<file path="src/rtl/axis_perf_pkg.sv">
// axis_perf_pkg: channel state codes, default widths and a
// popcount helper shared by the AXI-Stream performance monitor.
package axis_perf_pkg;

  typedef enum logic [1:0] {
    ST_IDLE  = 2'd0,
    ST_ARMED = 2'd1,
    ST_RUN   = 2'd2,
    ST_DONE  = 2'd3
  } ch_state_e;

  localparam int DEF_NUM_CH         = 2;
  localparam int DEF_KEEP_WIDTH     = 64;
  localparam int DEF_CNT_WIDTH      = 32;
  localparam int DEF_BYTE_CNT_WIDTH = 40;

  // Widest tkeep the helper accepts; callers zero-extend into it.
  localparam int POP_MAX = 256;
  localparam int POP_W   = $clog2(POP_MAX + 1);

  function automatic logic [POP_W-1:0] popcount(
    input logic [POP_MAX-1:0] v
  );
    logic [POP_W-1:0] cnt;
    cnt = '0;
    for (int i = 0; i < POP_MAX; i++) begin
      cnt = cnt + POP_W'(v[i]);
    end
    return cnt;
  endfunction

endpackage

</file>
<file path="src/rtl/axis_perf_channel.sv">
// axis_perf_channel: one tapped stream's IDLE/ARMED/RUN/DONE FSM
// with saturating cycle, beat, packet and byte counters.
// Ports: CLK, RST_N, tvalid/tready/tlast/tkeep tap, start/stop,
// latched target; state, first_frame, counters, overflow out.
module axis_perf_channel
  import axis_perf_pkg::*;
#(
  parameter int KEEP_WIDTH     = DEF_KEEP_WIDTH,
  parameter int CNT_WIDTH      = DEF_CNT_WIDTH,
  parameter int BYTE_CNT_WIDTH = DEF_BYTE_CNT_WIDTH
) (
  input  logic                      CLK,
  input  logic                      RST_N,
  input  logic                      tvalid,
  input  logic                      tready,
  input  logic                      tlast,
  input  logic [KEEP_WIDTH-1:0]     tkeep,
  input  logic                      start,
  input  logic                      stop,
  input  logic [CNT_WIDTH-1:0]      target,
  output logic [1:0]                state,
  output logic                      first_frame,
  output logic [CNT_WIDTH-1:0]      cycle_cnt,
  output logic [CNT_WIDTH-1:0]      beat_cnt,
  output logic [CNT_WIDTH-1:0]      pkt_cnt,
  output logic [BYTE_CNT_WIDTH-1:0] byte_cnt,
  output logic                      overflow
);

  ch_state_e state_q, state_d;

  logic beat, hit, cnt_en, clr, ovf;
  logic [POP_MAX-1:0]        keep_ext;
  logic [POP_W-1:0]          pop;
  logic [CNT_WIDTH:0]        cyc_sum, beat_sum, pkt_sum;
  logic [BYTE_CNT_WIDTH:0]   byte_sum;
  logic [CNT_WIDTH-1:0]      cyc_nx, beat_nx, pkt_nx;
  logic [BYTE_CNT_WIDTH-1:0] byte_nx;

  assign beat = tvalid & tready;

  always_comb begin
    keep_ext = '0;
    keep_ext[KEEP_WIDTH-1:0] = tkeep;
  end

  assign pop = popcount(keep_ext);

  // One extra MSB per adder: a carry out means the count would wrap.
  assign cyc_sum  = {1'b0, cycle_cnt} + (CNT_WIDTH+1)'(1);
  assign beat_sum = {1'b0, beat_cnt} + (CNT_WIDTH+1)'(1);
  assign pkt_sum  = {1'b0, pkt_cnt} + (CNT_WIDTH+1)'(1);
  assign byte_sum = {1'b0, byte_cnt} + (BYTE_CNT_WIDTH+1)'(pop);

  assign cyc_nx  = cyc_sum[CNT_WIDTH] ? cycle_cnt
                 : cyc_sum[CNT_WIDTH-1:0];
  assign beat_nx = beat_sum[CNT_WIDTH] ? beat_cnt
                 : beat_sum[CNT_WIDTH-1:0];
  assign pkt_nx  = pkt_sum[CNT_WIDTH] ? pkt_cnt
                 : pkt_sum[CNT_WIDTH-1:0];
  assign byte_nx = byte_sum[BYTE_CNT_WIDTH] ? '1
                 : byte_sum[BYTE_CNT_WIDTH-1:0];

  assign ovf = cyc_sum[CNT_WIDTH]
             | (beat & (beat_sum[CNT_WIDTH]
                        | byte_sum[BYTE_CNT_WIDTH]))
             | (beat & tlast & pkt_sum[CNT_WIDTH]);

  assign hit = (target != '0) & beat & tlast
             & (pkt_nx == target);

  always_comb begin
    state_d = state_q;
    cnt_en  = 1'b0;
    clr     = 1'b0;
    if (start) begin
      state_d = ST_ARMED;
      clr     = 1'b1;
    end else begin
      unique case (state_q)
        ST_IDLE: ;
        ST_ARMED: begin
          if (stop) begin
            state_d = ST_DONE;
          end else if (beat) begin
            cnt_en  = 1'b1;
            state_d = hit ? ST_DONE : ST_RUN;
          end
        end
        ST_RUN: begin
          cnt_en = 1'b1;
          if (stop || hit) state_d = ST_DONE;
        end
        ST_DONE: ;
      endcase
    end
  end

  always_ff @(posedge CLK or negedge RST_N) begin
    if (!RST_N) state_q <= ST_IDLE;
    else        state_q <= state_d;
  end

  always_ff @(posedge CLK or negedge RST_N) begin
    if (!RST_N) begin
      cycle_cnt   <= '0;
      beat_cnt    <= '0;
      pkt_cnt     <= '0;
      byte_cnt    <= '0;
      first_frame <= 1'b0;
      overflow    <= 1'b0;
    end else if (clr) begin
      cycle_cnt   <= '0;
      beat_cnt    <= '0;
      pkt_cnt     <= '0;
      byte_cnt    <= '0;
      first_frame <= 1'b0;
      overflow    <= 1'b0;
    end else if (cnt_en) begin
      cycle_cnt <= cyc_nx;
      overflow  <= overflow | ovf;
      if (beat) begin
        beat_cnt    <= beat_nx;
        byte_cnt    <= byte_nx;
        first_frame <= 1'b1;
        if (tlast) pkt_cnt <= pkt_nx;
      end
    end
  end

  assign state = state_q;

endmodule

</file>
<file path="src/rtl/axis_perf_monitor.sv">
// axis_perf_monitor: passive multi-channel AXI-Stream monitor.
// Latches the packet target, fans start/stop to every channel,
// packs per-channel results and reduces all_done.
module axis_perf_monitor
  import axis_perf_pkg::*;
#(
  parameter int NUM_CH         = DEF_NUM_CH,
  parameter int KEEP_WIDTH     = DEF_KEEP_WIDTH,
  parameter int CNT_WIDTH      = DEF_CNT_WIDTH,
  parameter int BYTE_CNT_WIDTH = DEF_BYTE_CNT_WIDTH
) (
  input  logic                             CLK,
  input  logic                             RST_N,
  input  logic [NUM_CH-1:0]                mon_tvalid,
  input  logic [NUM_CH-1:0]                mon_tready,
  input  logic [NUM_CH-1:0]                mon_tlast,
  input  logic [NUM_CH*KEEP_WIDTH-1:0]     mon_tkeep,
  input  logic                             start,
  input  logic                             stop,
  input  logic [CNT_WIDTH-1:0]             target_pkt_num,
  output logic [NUM_CH*2-1:0]              ch_state,
  output logic [NUM_CH-1:0]                first_frame,
  output logic [NUM_CH*CNT_WIDTH-1:0]      cycle_cnt,
  output logic [NUM_CH*CNT_WIDTH-1:0]      beat_cnt,
  output logic [NUM_CH*CNT_WIDTH-1:0]      pkt_cnt,
  output logic [NUM_CH*BYTE_CNT_WIDTH-1:0] byte_cnt,
  output logic [NUM_CH-1:0]                overflow,
  output logic                             all_done
);

  logic [CNT_WIDTH-1:0] target_q;
  logic [NUM_CH-1:0]    done_vec;

  always_ff @(posedge CLK or negedge RST_N) begin
    if (!RST_N)     target_q <= '0;
    else if (start) target_q <= target_pkt_num;
  end

  for (genvar i = 0; i < NUM_CH; i++) begin : g_ch
    axis_perf_channel #(
      .KEEP_WIDTH     (KEEP_WIDTH),
      .CNT_WIDTH      (CNT_WIDTH),
      .BYTE_CNT_WIDTH (BYTE_CNT_WIDTH)
    ) u_ch (
      .CLK         (CLK),
      .RST_N       (RST_N),
      .tvalid      (mon_tvalid[i]),
      .tready      (mon_tready[i]),
      .tlast       (mon_tlast[i]),
      .tkeep       (mon_tkeep[i*KEEP_WIDTH +: KEEP_WIDTH]),
      .start       (start),
      .stop        (stop),
      .target      (target_q),
      .state       (ch_state[2*i +: 2]),
      .first_frame (first_frame[i]),
      .cycle_cnt   (cycle_cnt[i*CNT_WIDTH +: CNT_WIDTH]),
      .beat_cnt    (beat_cnt[i*CNT_WIDTH +: CNT_WIDTH]),
      .pkt_cnt     (pkt_cnt[i*CNT_WIDTH +: CNT_WIDTH]),
      .byte_cnt    (byte_cnt[i*BYTE_CNT_WIDTH +: BYTE_CNT_WIDTH]),
      .overflow    (overflow[i])
    );
    assign done_vec[i] = (ch_state[2*i +: 2] == ST_DONE);
  end

  assign all_done = &done_vec;

endmodule

</file>
<file path="config.mk">
export PLATFORM = asap7
export DESIGN_NAME = axis_perf_monitor
export DESIGN_NICKNAME = d
export VERILOG_FILES = /design/src/rtl/axis_perf_pkg.sv /design/src/rtl/axis_perf_channel.sv /design/src/rtl/axis_perf_monitor.sv
export SDC_FILE = /design/constraint.sdc
export NUM_CORES = 1
export LEC_CHECK = 0
export ABC_AREA = 0
export ABC_CLOCK_PERIOD_IN_PS = 2420
export BUFFER_PORTS_ARGS = -buffer_cell BUFx2_ASAP7_75t_R
export CAP_MARGIN = 40
export CORE_UTILIZATION = 58
export CORNER = WC
export CTS_CLUSTER_DIAMETER = 20
export DETAILED_ROUTE_END_ITERATION = 10
export GPL_ROUTABILITY_DRIVEN = 1
export GPL_TIMING_DRIVEN = 0
export PLACE_DENSITY = 0.83
export SKIP_LAST_GASP = 1
export SLEW_MARGIN = 30
export SYNTH_ARGS = -nofsm -noshare
export SYNTH_HDL_FRONTEND = slang
export SYNTH_SLANG_ARGS = --single-unit
export TNS_END_PERCENT = 20
</file>
<file path="constraint.sdc">
# times in ps, capacitances in fF
create_clock -name CLK -period 2420 [get_ports CLK]
set_input_delay 484 -clock CLK [delete_from_list [all_inputs] [get_ports CLK]]
set_output_delay 484 -clock CLK [all_outputs]
set_load 1 [all_outputs]
</file>
==> results of run 1 <==
-- stage by stage --
stage                     std cells  total power, mW  hold slack (ps)  utilization (%)  worst slack [ps]
after CTS                      3517           0.9825            90.36            69.24             267.6
after global placement         3475           0.8714            87.62            67.40             189.8
after detailed placement       3484           0.8940            90.43            67.88             144.6
after global routing           3517            1.028            94.63            69.24             177.6
after floorplan                2849           0.8187            83.79                -             332.5
final                          3517           0.9843            91.20            69.24             276.5
-- cell usage after synthesis (24+ instances only) --
cell type	count	area [µm²]
AND3x1_ASAP7_75t_R	148	12.95
NAND2x1_ASAP7_75t_R	114	9.973
AO32x1_ASAP7_75t_R	24	2.799
BUFx2_ASAP7_75t_R	125	9.113
OA211x2_ASAP7_75t_R	42	4.899
DFFASRHQNx1_ASAP7_75t_R	312	118.3
OAI21x1_ASAP7_75t_R	65	7.582
XOR2x2_ASAP7_75t_R	28	4.491
OR5x1_ASAP7_75t_R	35	4.082
OA21x2_ASAP7_75t_R	46	4.695
OR4x1_ASAP7_75t_R	102	10.41
OR2x2_ASAP7_75t_R	83	7.261
FAx1_ASAP7_75t_R	110	22.45
XNOR2x2_ASAP7_75t_R	136	21.81
INVx1_ASAP7_75t_R	531	23.23
AND2x2_ASAP7_75t_R	88	7.698
OR3x1_ASAP7_75t_R	159	13.91
NOR2x1_ASAP7_75t_R	87	7.611
AO21x1_ASAP7_75t_R	123	10.76
AOI21x1_ASAP7_75t_R	30	3.499
-- logic make-up after synthesis --
kind of cell             Yosys count  share of synthesized area, %
other                              1                       0.01326
AO/OA/AOI/OAI                    397                         14.02
XOR/XNOR                         167                         8.134
buffers and inverters            665                         10.07
flip-flops                       312                         35.86
AND/OR/NAND/NOR                  864                         24.22
adder cells (fa/ha/maj)          132                         7.683
-- worst max-delay path by stage --
stage / endpoint / slack [ps]
2_1_floorplan: g_ch[0].u_ch.byte_cnt[39]$_DFFE_PN0P_ / 333
4_1_cts: g_ch[1].u_ch.byte_cnt[18]$_DFFE_PN0P_ / 268
3_3_place_gp: g_ch[1].u_ch.byte_cnt[34]$_DFFE_PN0P_ / 190
5_1_grt: g_ch[1].u_ch.byte_cnt[18]$_DFFE_PN0P_ / 178
3_5_place_dp: g_ch[1].u_ch.byte_cnt[34]$_DFFE_PN0P_ / 145
6_report: g_ch[1].u_ch.byte_cnt[34]$_DFFE_PN0P_ / 277
-- cell type report --
type	count	area share (%)
flip-flops and latches	312	30.19
multi-input cells	1560	45.51
clock inverters	10	0.3350
plain buffers	133	2.535
clock buffers	23	1.619
tie cells	312	3.484
well taps	176	1.310
inverters	532	5.944
repair buffers	459	9.070
-- where the power goes --
| part | switching (mW) | internal, mW |
|---|---|---|
| Combinational | 0.406 | 0.404 |
| Sequential | 0.00519 | 0.0753 |
| Clock | 0.0444 | 0.0449 |
| Total | 0.455 | 0.525 |
-- registers in the layout, indices dropped and copies added (netlist names) --
register and cells:
g_ch.u_ch.byte_cnt 80, g_ch.u_ch.beat_cnt 64, g_ch.u_ch.cycle_cnt 64, g_ch.u_ch.pkt_cnt 64
target_q 32, g_ch.u_ch.state 4, g_ch.u_ch.first_frame 2, g_ch.u_ch.overflow 2
-- routing by layer --
metal | GRT usage [%] | part of all wire, % | routed length [µm] | vias to the layer above
M1 | - | - | - | 9320
M2 | 32.74 | 30 | 2620 | 14650
M3 | 33.32 | 51 | 4497 | 2497
M4 | 4.909 | 15 | 1277 | 394
M5 | 3.804 | 4.2 | 368 | 2
M6 | 0 | 0.011 | 1 | 0
M7 | 0 | 0 | 0 | -
==> results, run 1 <==
- The fraction of layout instances using a drive strength above 1 is 32.65%.
- The first global-routing pass estimated 13.23 mm of wire.
- The total via count after detailed routing is 26860.
- The mean instance size in the synthesized netlist is 0.1300 µm².
- The dominant synthesized flop cell is DFFASRHQNx1_ASAP7_75t_R.
- Grouping stages by cell kind, the critical path spends the most delay in adder cells.
- The setup TNS is 0 ps.
- CTS built an H-tree with a depth of 1.
- The count of nets after finishing is 3609.
- The number of cells traversed by the worst hold path is 1.
- The clock passes through at most 3 buffers.
- The clock tree from TritonCTS is done.
- Global routing used 15.33% of the available tracks across all layers.
- The sink count of the clock tree is 312.
- The synthesis warning total is 1.
- In the layout the commonest cells are BUFx2_ASAP7_75t_R (577), INVx1_ASAP7_75t_R (531), DFFASRHQNx1_ASAP7_75t_R (312), TIEHIx1_ASAP7_75t_R (312), OR3x1_ASAP7_75t_R (159).
- At the worst endpoint, the arrival time is 2234 ps.
- The cell repeated most along the worst path is FAx1_ASAP7_75t_R.
- The initial standard-cell utilization of the core is 58.29%.
- After detailed routing, the average wire length per cell comes to 2.492 µm.
- The worst-case vdd ir drop is 6.283 mV.
- The count of buffers from port buffering is 450.
- The die is 25.85 µm wide.
- Synthesis produced a netlist whose cell count is 2538.
- The share of the clock period used by the worst path is 88.57%.
- Entering global routing, the biggest net connects 53 pins.
- In this run the cell area of the synthesized design comes to 329.8 µm².
- The proportion of synthesized chip area in sequential cells is 35.86%.
- For this block, the initial DRC count from the detailed router was 607.
- The number of violations of the max-capacitance limit is 0.
- The critical path's slowest cell is FAx1_ASAP7_75t_R.
- The hold path startpoint is g_ch[0].u_ch.pkt_cnt[13]$_DFFE_PN0P_.
- The static leakage is 4307 nW.
- The floorplan step defined a die boundary enclosing 668.0 µm².
- The floorplan step defined a core boundary enclosing 565.8 µm².
- The worst clock skew on the final layout is 14.05 ps.
- The maximum clock rate is 0.4665 GHz.
- The detailed-route wire length is 8.765 mm.
- The async set or reset register ratio after synthesis is 100.0%.
- The worst path needs 2143 ps of the cycle, external delays included.
- At the worst endpoint, the required time is 2511 ps.
- The critical path in this run is classified as input port to flip-flop.
- The worst setup path is captured at a flip-flop.
- The power density normalized to cell area is 2513 nW/µm².
- The flow ran to the end, and the final reports show no timing, DRC or antenna violations.
- The clock reaches the later pin of the worst-skew pair after 130 ps.
- The synthesized design contains 312 register bits.
- For this run, the slowest stage of the critical path takes 118 ps.
- Counting distinct cell types in the post-synthesis netlist gives 45.
- The site row count is 88.
- The clock-pin slew of the registers on the worst-case setup and hold paths is 24 ps.
- Setup repair after global routing left no endpoint under its margin.
- The floorplan step set the die height to 25.85 µm.
- The number of antenna diodes in the final layout is 0.
- The worst path buffer plus inverter count is 12.
- Setup violations remaining at the end of the flow were counted as 0.
- The worst max-slew margin expressed relative to the limit is 32.58%.
- The most critical setup path has its startpoint at mon_tkeep[65].
- The area of all placed cells without fillers is 391.8 µm².
- The critical path crosses 31 cells after its start point.
- The number of clock buffers inserted by TritonCTS is 19.
- The end of the worst hold path is g_ch[0].u_ch.pkt_cnt[13]$_DFFE_PN0P_.
- The worst register-to-register path ends at g_ch[0].u_ch.state[0]$_DFFE_PN0P_.
- In the routed design, unresolved DRC markers number 0.
- The sequential cells in the finished layout cover a total of 118.3 µm².
- The largest fanout of any net on the critical path is 10.
- The number of global-route vias before repair is 24920.
- The startpoint class of the critical path is an input port.
- The layout has 2904 filler cells.
- The count of nets left with antenna violations once routing finished came out at 0.
- Routability-driven placement finished with a final weighted congestion of 0.6279.
- Detailed placement finished with a half-perimeter wire length of 7.065 mm.
- The type of the most critical hold path is flip-flop to flip-flop.
- The clock tree root buffer cell is BUFx8_ASAP7_75t_R.
- Summing all multi-input logic gate instances after layout gives 178.3 µm².
- The final max-slew violation count came to 0.
- The number of buffers added to fix hold violations after cts is 0.
- The number of cells upsized or downsized after cts is 0.
- The pre-antenna-repair detailed-routing pass consisted of 4 iterations.
- The via-per-instance ratio is 7.637.
- The cell area after placement is 384.1 µm².
- The most frequent standard cell in the layout excluding fill and tap cells is BUFx2_ASAP7_75t_R.
- From synthesis to final layout, the design area changed by 18.77%.
- Once the clock tree was built, the setup fixing pass inserted 0 buffers.
- The worst register-to-register path has a setup slack of 1525 ps.
- The measured slew at the worst slew-check pin is 215.7 ps.
- The global-route congestion overflow total is 0.
- The number of cells on the worst reg-to-reg path is 13.
- The total count of hold-check failures in the final report is 0.
- The worst flop-to-flop path startpoint is g_ch[0].u_ch.pkt_cnt[3]$_DFFE_PN0P_.
- Pin placement for this block handled 451 I/O pins.
(Power assumes the default switching activity.)
==> inputs of run 2 (changes only) <==
--- a/config.mk
+++ b/config.mk
@@ -15,7 +15,7 @@
 export DETAILED_ROUTE_END_ITERATION = 10
 export GPL_ROUTABILITY_DRIVEN = 1
 export GPL_TIMING_DRIVEN = 0
-export PLACE_DENSITY = 0.83
+export PLACE_DENSITY = 0.89
 export SKIP_LAST_GASP = 1
 export SLEW_MARGIN = 30
 export SYNTH_ARGS = -nofsm -noshare
==> run 2 against run 1 <==
  * Global-route usage shrank 0.19 points
  * Combinational power shrank 0.9%
  * Critical path depth shrank 3
  * Clock-buffer cell count grew 6
  * Non-clock buffer count grew 2
  * Clock power grew 2.2%
  * Wire length shrank 2.1%
  * Cell count is essentially flat
  * Register-to-register slack gained 17 ps
  * First-iteration DRC count grew 14%
  * Total power shrank 0.49%
  * Worst setup slack gained 20 ps
  * Critical endpoint is now g_ch[0].u_ch.byte_cnt[39]$_DFFE_PN0P_
==> results, run 2 (synthesis results as in run 1) <==
- The measured slew at the worst slew-check pin was 180.4 ps (-35.30 ps).
- The detailed-route wire length per cell was 2.439 µm (-2.1%).
- The final antenna-violating net count is 0 (unchanged).
- The placeable core region is 565.8 µm² (unchanged).
- Setup repair after global routing left no endpoint under its margin.
- The number of clock buffers inserted by TritonCTS is 19 (unchanged).
- The switching share of total power is 45.42% (-0.86 points).
- The power density normalized to cell area is 2498 nW/µm² (-0.57%).
- The multi-input gate area in the final layout was 178.3 µm² (unchanged).
- The I/O pin count is 451 (unchanged).
- The run finished with clean final reports.
- The share of total power in the clock network is 9.3% (+0.2 points).
- The share of the clock period used by the worst path is 87.75% (-0.82 points).
- The count of buffers from port buffering is 450 (unchanged).
- The sink count of the clock tree is 312 (unchanged).
- The number of cells traversed by the worst hold path is 1 (unchanged).
- TritonCTS built the clock tree.
- The worst-case vdd ir drop came to 4.681 mV (-25%).
- The library cells used most frequently in the layout, excluding fill and tap cells, are BUFx2_ASAP7_75t_R (581), INVx1_ASAP7_75t_R (531), DFFASRHQNx1_ASAP7_75t_R (312), TIEHIx1_ASAP7_75t_R (312), OR3x1_ASAP7_75t_R (159).
- The floorplan die area is 668.0 µm² (unchanged).
- The routability congestion estimate is 0.6233 (-0.73%).
- The startpoint class of the critical path is an input port.
- The global router's overall resource usage is 15.14% (-0.19 points).
- The kind of cell with the highest combined delay on the critical path is adder cells.
- The number of DRC markers in iteration 0 was 695 (+14%).
- The share of total power in sequential cells is 8.3% (about the same).
- The class of the most critical setup path is input port to flip-flop.
- The global-route wire length before repair is 12.95 mm (-2.1%).
- The internal power of the cells is 0.5303 mW (+1.1%).
- The post-CTS setup buffer count is 0 (unchanged).
- The number of buffers added to fix hold violations after cts is 0 (unchanged).
- The total count of hold-check failures in the final report is 0 (unchanged).
- The die span in y is 25.85 µm (unchanged).
- The clock insertion delay at the later pin of the skew report is 128 ps (-2 ps).
- The number of buffers on the longest clock path was 3 (unchanged).
- The most frequent standard cell in the layout excluding fill and tap cells is BUFx2_ASAP7_75t_R.
- The site row count came to 88 (unchanged).
- The via-per-instance ratio is 7.492 (-1.9%).
- The static leakage is 4317 nW (+0.25%).
- The signal arrival time at the worst endpoint was 2207 ps (-28 ps).
- The wire length on M2 came to 2.563 mm (-2.2%).
- The share of power burned in combinational logic is 82.4% (-0.3 points).
- The final cell utilization of the core came to 69.30% (about the same).
- The path class of the tightest hold or removal check is flip-flop to flip-flop.
- The number of cells on the worst reg-to-reg path is 12 (-1).
- In this run the clock root is driven by a BUFx8_ASAP7_75t_R.
- The number of fill cells in the layout is 2902 (-0.069%).
- The H-tree level count is 1 (unchanged).
- The half-perimeter wire length after detailed placement came to 6.895 mm (-2.4%).
- The wire length on M3 was 4.380 mm (-2.6%).
- The clock-pin slew of the registers on the worst-case setup and hold paths is 21 ps (-3 ps).
- The total via count after detailed routing is 26360 (-1.9%).
- The number of cells upsized or downsized after cts came to 0 (unchanged).
- The kind of capture point of the worst setup path is a flip-flop.
- The detailed-route DRC error count was 0 (unchanged).
- The number of antenna repair diodes was 0 (unchanged).
- The worst max-slew margin expressed relative to the limit came to 43.62% (+11 points).
- The initial standard-cell utilization of the core was 58.29% (unchanged).
- The M4 routed wirelength is 1.281 mm (+0.31%).
- The flip-flop count of the largest register after layout came to 80 (unchanged).
- The worst path buffer plus inverter count came to 9 (-3).
- The total setup violations reported at the end of the flow is 0 (unchanged).
- The worst clock skew on the final layout came to 13.11 ps (-0.9463 ps).
- The cell repeated most along the worst path is FAx1_ASAP7_75t_R.
- The minimum clock period after layout is 2124 ps (-19.80 ps).
- The largest fanout of any net on the critical path is 10 (unchanged).
- The width of the chip was 25.85 µm (unchanged).
- The global-route congestion overflow total was 0 (unchanged).
- The fraction of layout instances using a drive strength above 1 is 32.68% (about the same).
- The largest net degree at the start of global routing came to 50 (-5.7%).
- The register with the most flip-flops in the final layout is g_ch.u_ch.byte_cnt.
- The setup TNS came to 0 ps (unchanged).
- The detailed-route wire length is 8.581 mm (-2.1%).
- The number of cells on the critical path came to 28 (-9.7%).
- The number of global-route vias before repair is 24100 (-3.3%).
- The data required time of the critical path is 2503 ps (-8 ps).
- The number of violations of the max-capacitance limit came to 0 (unchanged).
- The highest cell delay on the worst timing path is 119 ps (about the same).
- The area used by sequential logic in the layout is 118.3 µm² (unchanged).
- The final max-slew violation count is 0 (unchanged).
- The relative area change from synthesis to final layout is 18.88% (about the same).
- The critical path's slowest cell is FAx1_ASAP7_75t_R.
- The maximum clock rate came to 0.4709 GHz (+0.93%).
- The power spent charging and discharging nets is 0.4449 mW (-2.3%).
- The count of nets after finishing came to 3611 (+0.055%).
- The length of the first detailed-routing pass in iterations is 5 (+1).
==> run 2: cell type report <==
class	instances	area share, %
clock inverter	3	0.1376
buffer	133	2.532
clock buffer	29	1.833
tie	312	3.481
inverter	532	5.939
tap	176	1.309
timing repair buffer	461	9.129
sequential	312	30.17
multi-input combinational	1560	45.47
==> run 2: power groups by stage <==
stage / combinational [mW] / sequential, mW / clock, mW
final: 0.807 / 0.0810 / 0.0915
after global routing: 0.852 / 0.0812 / 0.0950
after CTS: 0.806 / 0.0809 / 0.0914
after detailed placement: 0.805 / 0.0825 / 0
after global placement: 0.789 / 0.0827 / 0
after floorplan: 0.737 / 0.0814 / 0
==> run 2: path summary, 6_finish.rpt <==
check | from | end | slack, ps
worst max-delay path | mon_tkeep[32] | g_ch[0].u_ch.byte_cnt[39]$_DFFE_PN0P_ | 296
worst max register to register | g_ch[0].u_ch.pkt_cnt[3]$_DFFE_PN0P_ | g_ch[0].u_ch.state[0]$_DFFE_PN0P_ | 1542
min in group asynchronous | RST_N | g_ch[1].u_ch.cycle_cnt[27]$_DFFE_PN0P_ | 359
worst min register to register | g_ch[0].u_ch.pkt_cnt[13]$_DFFE_PN0P_ | g_ch[0].u_ch.pkt_cnt[13]$_DFFE_PN0P_ | 89
worst min-delay path | g_ch[0].u_ch.pkt_cnt[13]$_DFFE_PN0P_ | g_ch[0].u_ch.pkt_cnt[13]$_DFFE_PN0P_ | 89
max in group asynchronous | RST_N | g_ch[1].u_ch.pkt_cnt[24]$_DFFE_PN0P_ | 1780
==> run 2: metrics by stage <==
step                      total power [mW]  instance area (µm²)  cells  hold WS (ps)  worst slack [ps]
after detailed placement            0.8872                384.2   3484         88.22             172.3
after floorplan                     0.8187                343.4   2849         83.79             332.5
after global placement              0.8717                381.4   3475         87.64             186.6
final                               0.9795                392.1   3518         89.25             296.3
after global routing                 1.028                392.1   3518         91.54             211.0
after CTS                           0.9778                391.9   3516         88.26             298.3
==> run 2: routing by layer <==
layer  up-vias  track usage [%]  part of all wire, %
M2       14340            32.40                   30
M5           4            3.696                  4.1
M3        2347            32.54                   51
M7           -                0                0.023
M6           2                0                    0
M1        9321                -                    -
M4         344            5.347                   15
==> run 2: worst reg2reg max path, stage delays in order, from the launching register on <==
cell and delay (ps):
DFFASRHQNx1_ASAP7_75t_R 126, OR4x1_ASAP7_75t_R 80, OR4x1_ASAP7_75t_R 68, BUFx6f_ASAP7_75t_R 37, OR5x1_ASAP7_75t_R 85, OR3x1_ASAP7_75t_R 61
OR4x1_ASAP7_75t_R 88, AND2x2_ASAP7_75t_R 51, XNOR2x1_ASAP7_75t_R 33, OR5x1_ASAP7_75t_R 83, OA211x2_ASAP7_75t_R 59, AO32x1_ASAP7_75t_R 52
AOI22x1_ASAP7_75t_R 23
==> inputs of run 3 (changes only) <==
--- a/config.mk
+++ b/config.mk
@@ -9,9 +9,11 @@
 export ABC_CLOCK_PERIOD_IN_PS = 2420
 export BUFFER_PORTS_ARGS = -buffer_cell BUFx2_ASAP7_75t_R
 export CAP_MARGIN = 40
+export CORE_ASPECT_RATIO = 1.1
 export CORE_UTILIZATION = 58
 export CORNER = WC
 export CTS_CLUSTER_DIAMETER = 20
+export CTS_CLUSTER_SIZE = 12
 export DETAILED_ROUTE_END_ITERATION = 10
 export GPL_ROUTABILITY_DRIVEN = 1
 export GPL_TIMING_DRIVEN = 0
==> run 3 against run 2 <==
  * Clock-buffer cell count stayed put
  * Register-to-register slack worse by 12 ps
  * First-iteration DRC count is 8.1% lower
  * Critical path depth is 1 higher
  * Via count hardly changed
  * Largest cell class unchanged
==> results, run 3 (synthesis results as in run 1) <==
- The flow ran to the end, and the final reports show no timing, DRC or antenna violations.
- The half-perimeter wire length after detailed placement is 7.041 mm (+2.1%).
- The placeable core region is 563.4 µm² (-0.43%).
- The maximum clock rate is 0.4690 GHz (-0.40%).
- The cell sitting at the root of the clock tree is a BUFx8_ASAP7_75t_R.
- The final max-slew violation count came to 0 (unchanged).
- The measured slew at the worst slew-check pin is 212.6 ps (+32.20 ps).
- The count of nets after finishing came to 3619 (+0.22%).
- The total setup violations reported at the end of the flow was 0 (unchanged).
- The power density normalized to cell area was 2520 nW/µm² (+0.86%).
- The final cell utilization of the core is 69.86% (+0.56 points).
- The global router's overall resource usage is 15.54% (+0.41 points).
- The length of the first detailed-routing pass in iterations is 4 (-1).
- The worst setup path is captured at a flip-flop.
- Setup repair after global routing left no endpoint under its margin.
- The share of the clock period used by the worst path is 88.11% (+0.35 points).
- The highest cell delay on the worst timing path came to 122 ps (+4 ps).
- The global-route wire length before repair is 13.21 mm (+2.0%).
- The via-per-instance ratio is 7.491 (about the same).
- The flip-flop count of the largest register after layout is 80 (unchanged).
- The worst max-slew margin expressed relative to the limit is 33.56% (-10 points).
- For this design, the slowest cell found on the critical path is FAx1_ASAP7_75t_R.
- The width of the chip is 24.74 µm (-4.3%).
- Among the stages of the critical path, the cell type that occurs most often is FAx1_ASAP7_75t_R.
- Compared with the post-synthesis result, the final layout area differs by 19.32%.
- The number of buffers added to fix hold violations after cts came to 0 (unchanged).
- The number of violations of the max-capacitance limit was 0 (unchanged).
- The detailed-route DRC error count was 0 (unchanged).
- The count of buffers from port buffering came to 450 (unchanged).
- The number of buffers on the longest clock path is 3 (unchanged).
- The number of global-route vias before repair is 24360 (+1.1%).
- The largest net degree at the start of global routing is 53 (+6.0%).
- The detailed-route wire length per cell was 2.500 µm (+2.5%).
- g_ch.u_ch.byte_cnt holds more flip-flops than any other register.
- The site row count is 92 (+4.5%).
- The worst hold path belongs to the class flip-flop to flip-flop.
- The sink count of the clock tree is 312 (unchanged).
- The initial standard-cell utilization of the core was 58.55% (+0.25 points).
- The worst clock skew on the final layout came to 17.62 ps (+4.520 ps).
- Leaving out fill and tap cells, the most frequent cell in the layout is BUFx2_ASAP7_75t_R.
- The fraction of layout instances using a drive strength above 1 was 32.57% (-0.10 points).
- Leaving out fill and tap cells, the most frequent cells in the layout are BUFx2_ASAP7_75t_R (576), INVx1_ASAP7_75t_R (531), DFFASRHQNx1_ASAP7_75t_R (312), TIEHIx1_ASAP7_75t_R (312), OR3x1_ASAP7_75t_R (159).
- The total count of hold-check failures in the final report was 0 (unchanged).
- STA classifies the critical path startpoint as an input port.
- The area used by sequential logic in the layout is 118.3 µm² (unchanged).
- The number of clock buffers inserted by TritonCTS came to 29 (+10).
- The largest fanout of any net on the critical path is 10 (unchanged).
- The multi-input gate area in the final layout is 178.3 µm² (unchanged).
- The post-route non-filler standard cell count is 3521 (+0.085%).
- The static leakage was 4358 nW (+0.93%).
- The die span in y is 27.01 µm (+4.5%).
- The number of antenna repair diodes came to 0 (unchanged).
- The clock insertion delay at the later pin of the skew report is 142 ps (+14 ps).
- The routability congestion estimate is 0.6269 (+0.58%).
- The number of DRC markers in iteration 0 is 639 (-8.1%).
- The clock-pin slew of the registers on the worst-case setup and hold paths came to 18 ps (-3 ps).
- The final antenna-violating net count is 0 (unchanged).
- The number of fill cells in the layout came to 2875 (-0.93%).
- The minimum clock period after layout came to 2132 ps (+8.547 ps).
- The post-CTS setup buffer count was 0 (unchanged).
- The data required time of the critical path is 2520 ps (+17 ps).
- The global-route congestion overflow total is 0 (unchanged).
- The total via count after detailed routing came to 26380 (+0.068%).
- The setup TNS was 0 ps (unchanged).
- The signal arrival time at the worst endpoint is 2232 ps (+26 ps).
- The post-placement cell count is 3492 (+0.23%).
- The worst setup path is of the input port to flip-flop kind.
- The worst-case vdd ir drop is 6.172 mV (+32%).
- The clock tree from TritonCTS is done.
- The H-tree level count came to 1 (unchanged).
- The I/O pin count was 451 (unchanged).
- The worst-case hold slack is 88.52 ps (-0.7268 ps).
- The detailed-route wire length is 8.801 mm (+2.6%).
- The floorplan die area was 668.2 µm² (about the same).
- The number of cells upsized or downsized after cts is 0 (unchanged).
-- run 3: final timing paths --
check | from | endpoint | slack [ps] | cells past startpoint
hold reg to reg | g_ch[0].u_ch.pkt_cnt[13]$_DFFE_PN0P_ | g_ch[0].u_ch.pkt_cnt[13]$_DFFE_PN0P_ | 89 | 1
setup / recovery | mon_tkeep[96] | g_ch[1].u_ch.byte_cnt[34]$_DFFE_PN0P_ | 288 | 29
hold / removal | g_ch[0].u_ch.pkt_cnt[13]$_DFFE_PN0P_ | g_ch[0].u_ch.pkt_cnt[13]$_DFFE_PN0P_ | 89 | 1
max in group asynchronous | RST_N | g_ch[1].u_ch.byte_cnt[37]$_DFFE_PN0P_ | 1808 | 5
setup reg to reg | g_ch[0].u_ch.pkt_cnt[3]$_DFFE_PN0P_ | g_ch[0].u_ch.state[0]$_DFFE_PN0P_ | 1530 | 13
min in group asynchronous | RST_N | g_ch[1].u_ch.beat_cnt[12]$_DFFE_PN0P_ | 372 | 2
-- run 3: through the flow --
step / cell area, µm² / setup WS, ps / total power, mW
final: 393.5 / 287.8 / 0.9916
after global routing: 393.5 / 214.5 / 1.033
after global placement: 381.6 / 190.9 / 0.8682
after CTS: 393.5 / 294.2 / 0.9921
after detailed placement: 384.7 / 158.0 / 0.8874
after floorplan: 343.4 / 332.5 / 0.8187
-- run 3: critical path, delay by kind of cell --
kind | cells | cell delay (ps)
and+or+nand+nor | 1 | 75
AOI/OAI and AO/OA | 2 | 91
adders and majority gates | 15 | 1194
buffers and inverters | 11 | 380
-- run 3: layer usage --
metal / global-route usage (%) / wire [µm] / vias to the layer above
M7: 0 / 0 / -
M6: 0 / 0 / 0
M5: 4.174 / 389 / 4
M4: 6.044 / 1409 / 360
M3: 33.66 / 4482 / 2351
M2: 32.11 / 2520 / 14330
M1: - / - / 9326
-- run 3: layout make-up --
type / count / share of cell area (%)
Sequential cell: 312 / 30.05
Tie cell: 312 / 3.468
Clock buffer: 29 / 2.253
Buffer: 133 / 2.523
Inverter: 532 / 5.917
Tap cell: 184 / 1.363
Timing Repair Buffer: 459 / 9.118
Multi-Input combinational cell: 1560 / 45.31
-- run 3: power by group --
part           switching (mW)  internal, mW  leakage, nW
Clock                  0.0443        0.0612          194
Sequential            0.00515        0.0756          586
Combinational           0.397         0.404         3580
Total                   0.446         0.541         4360
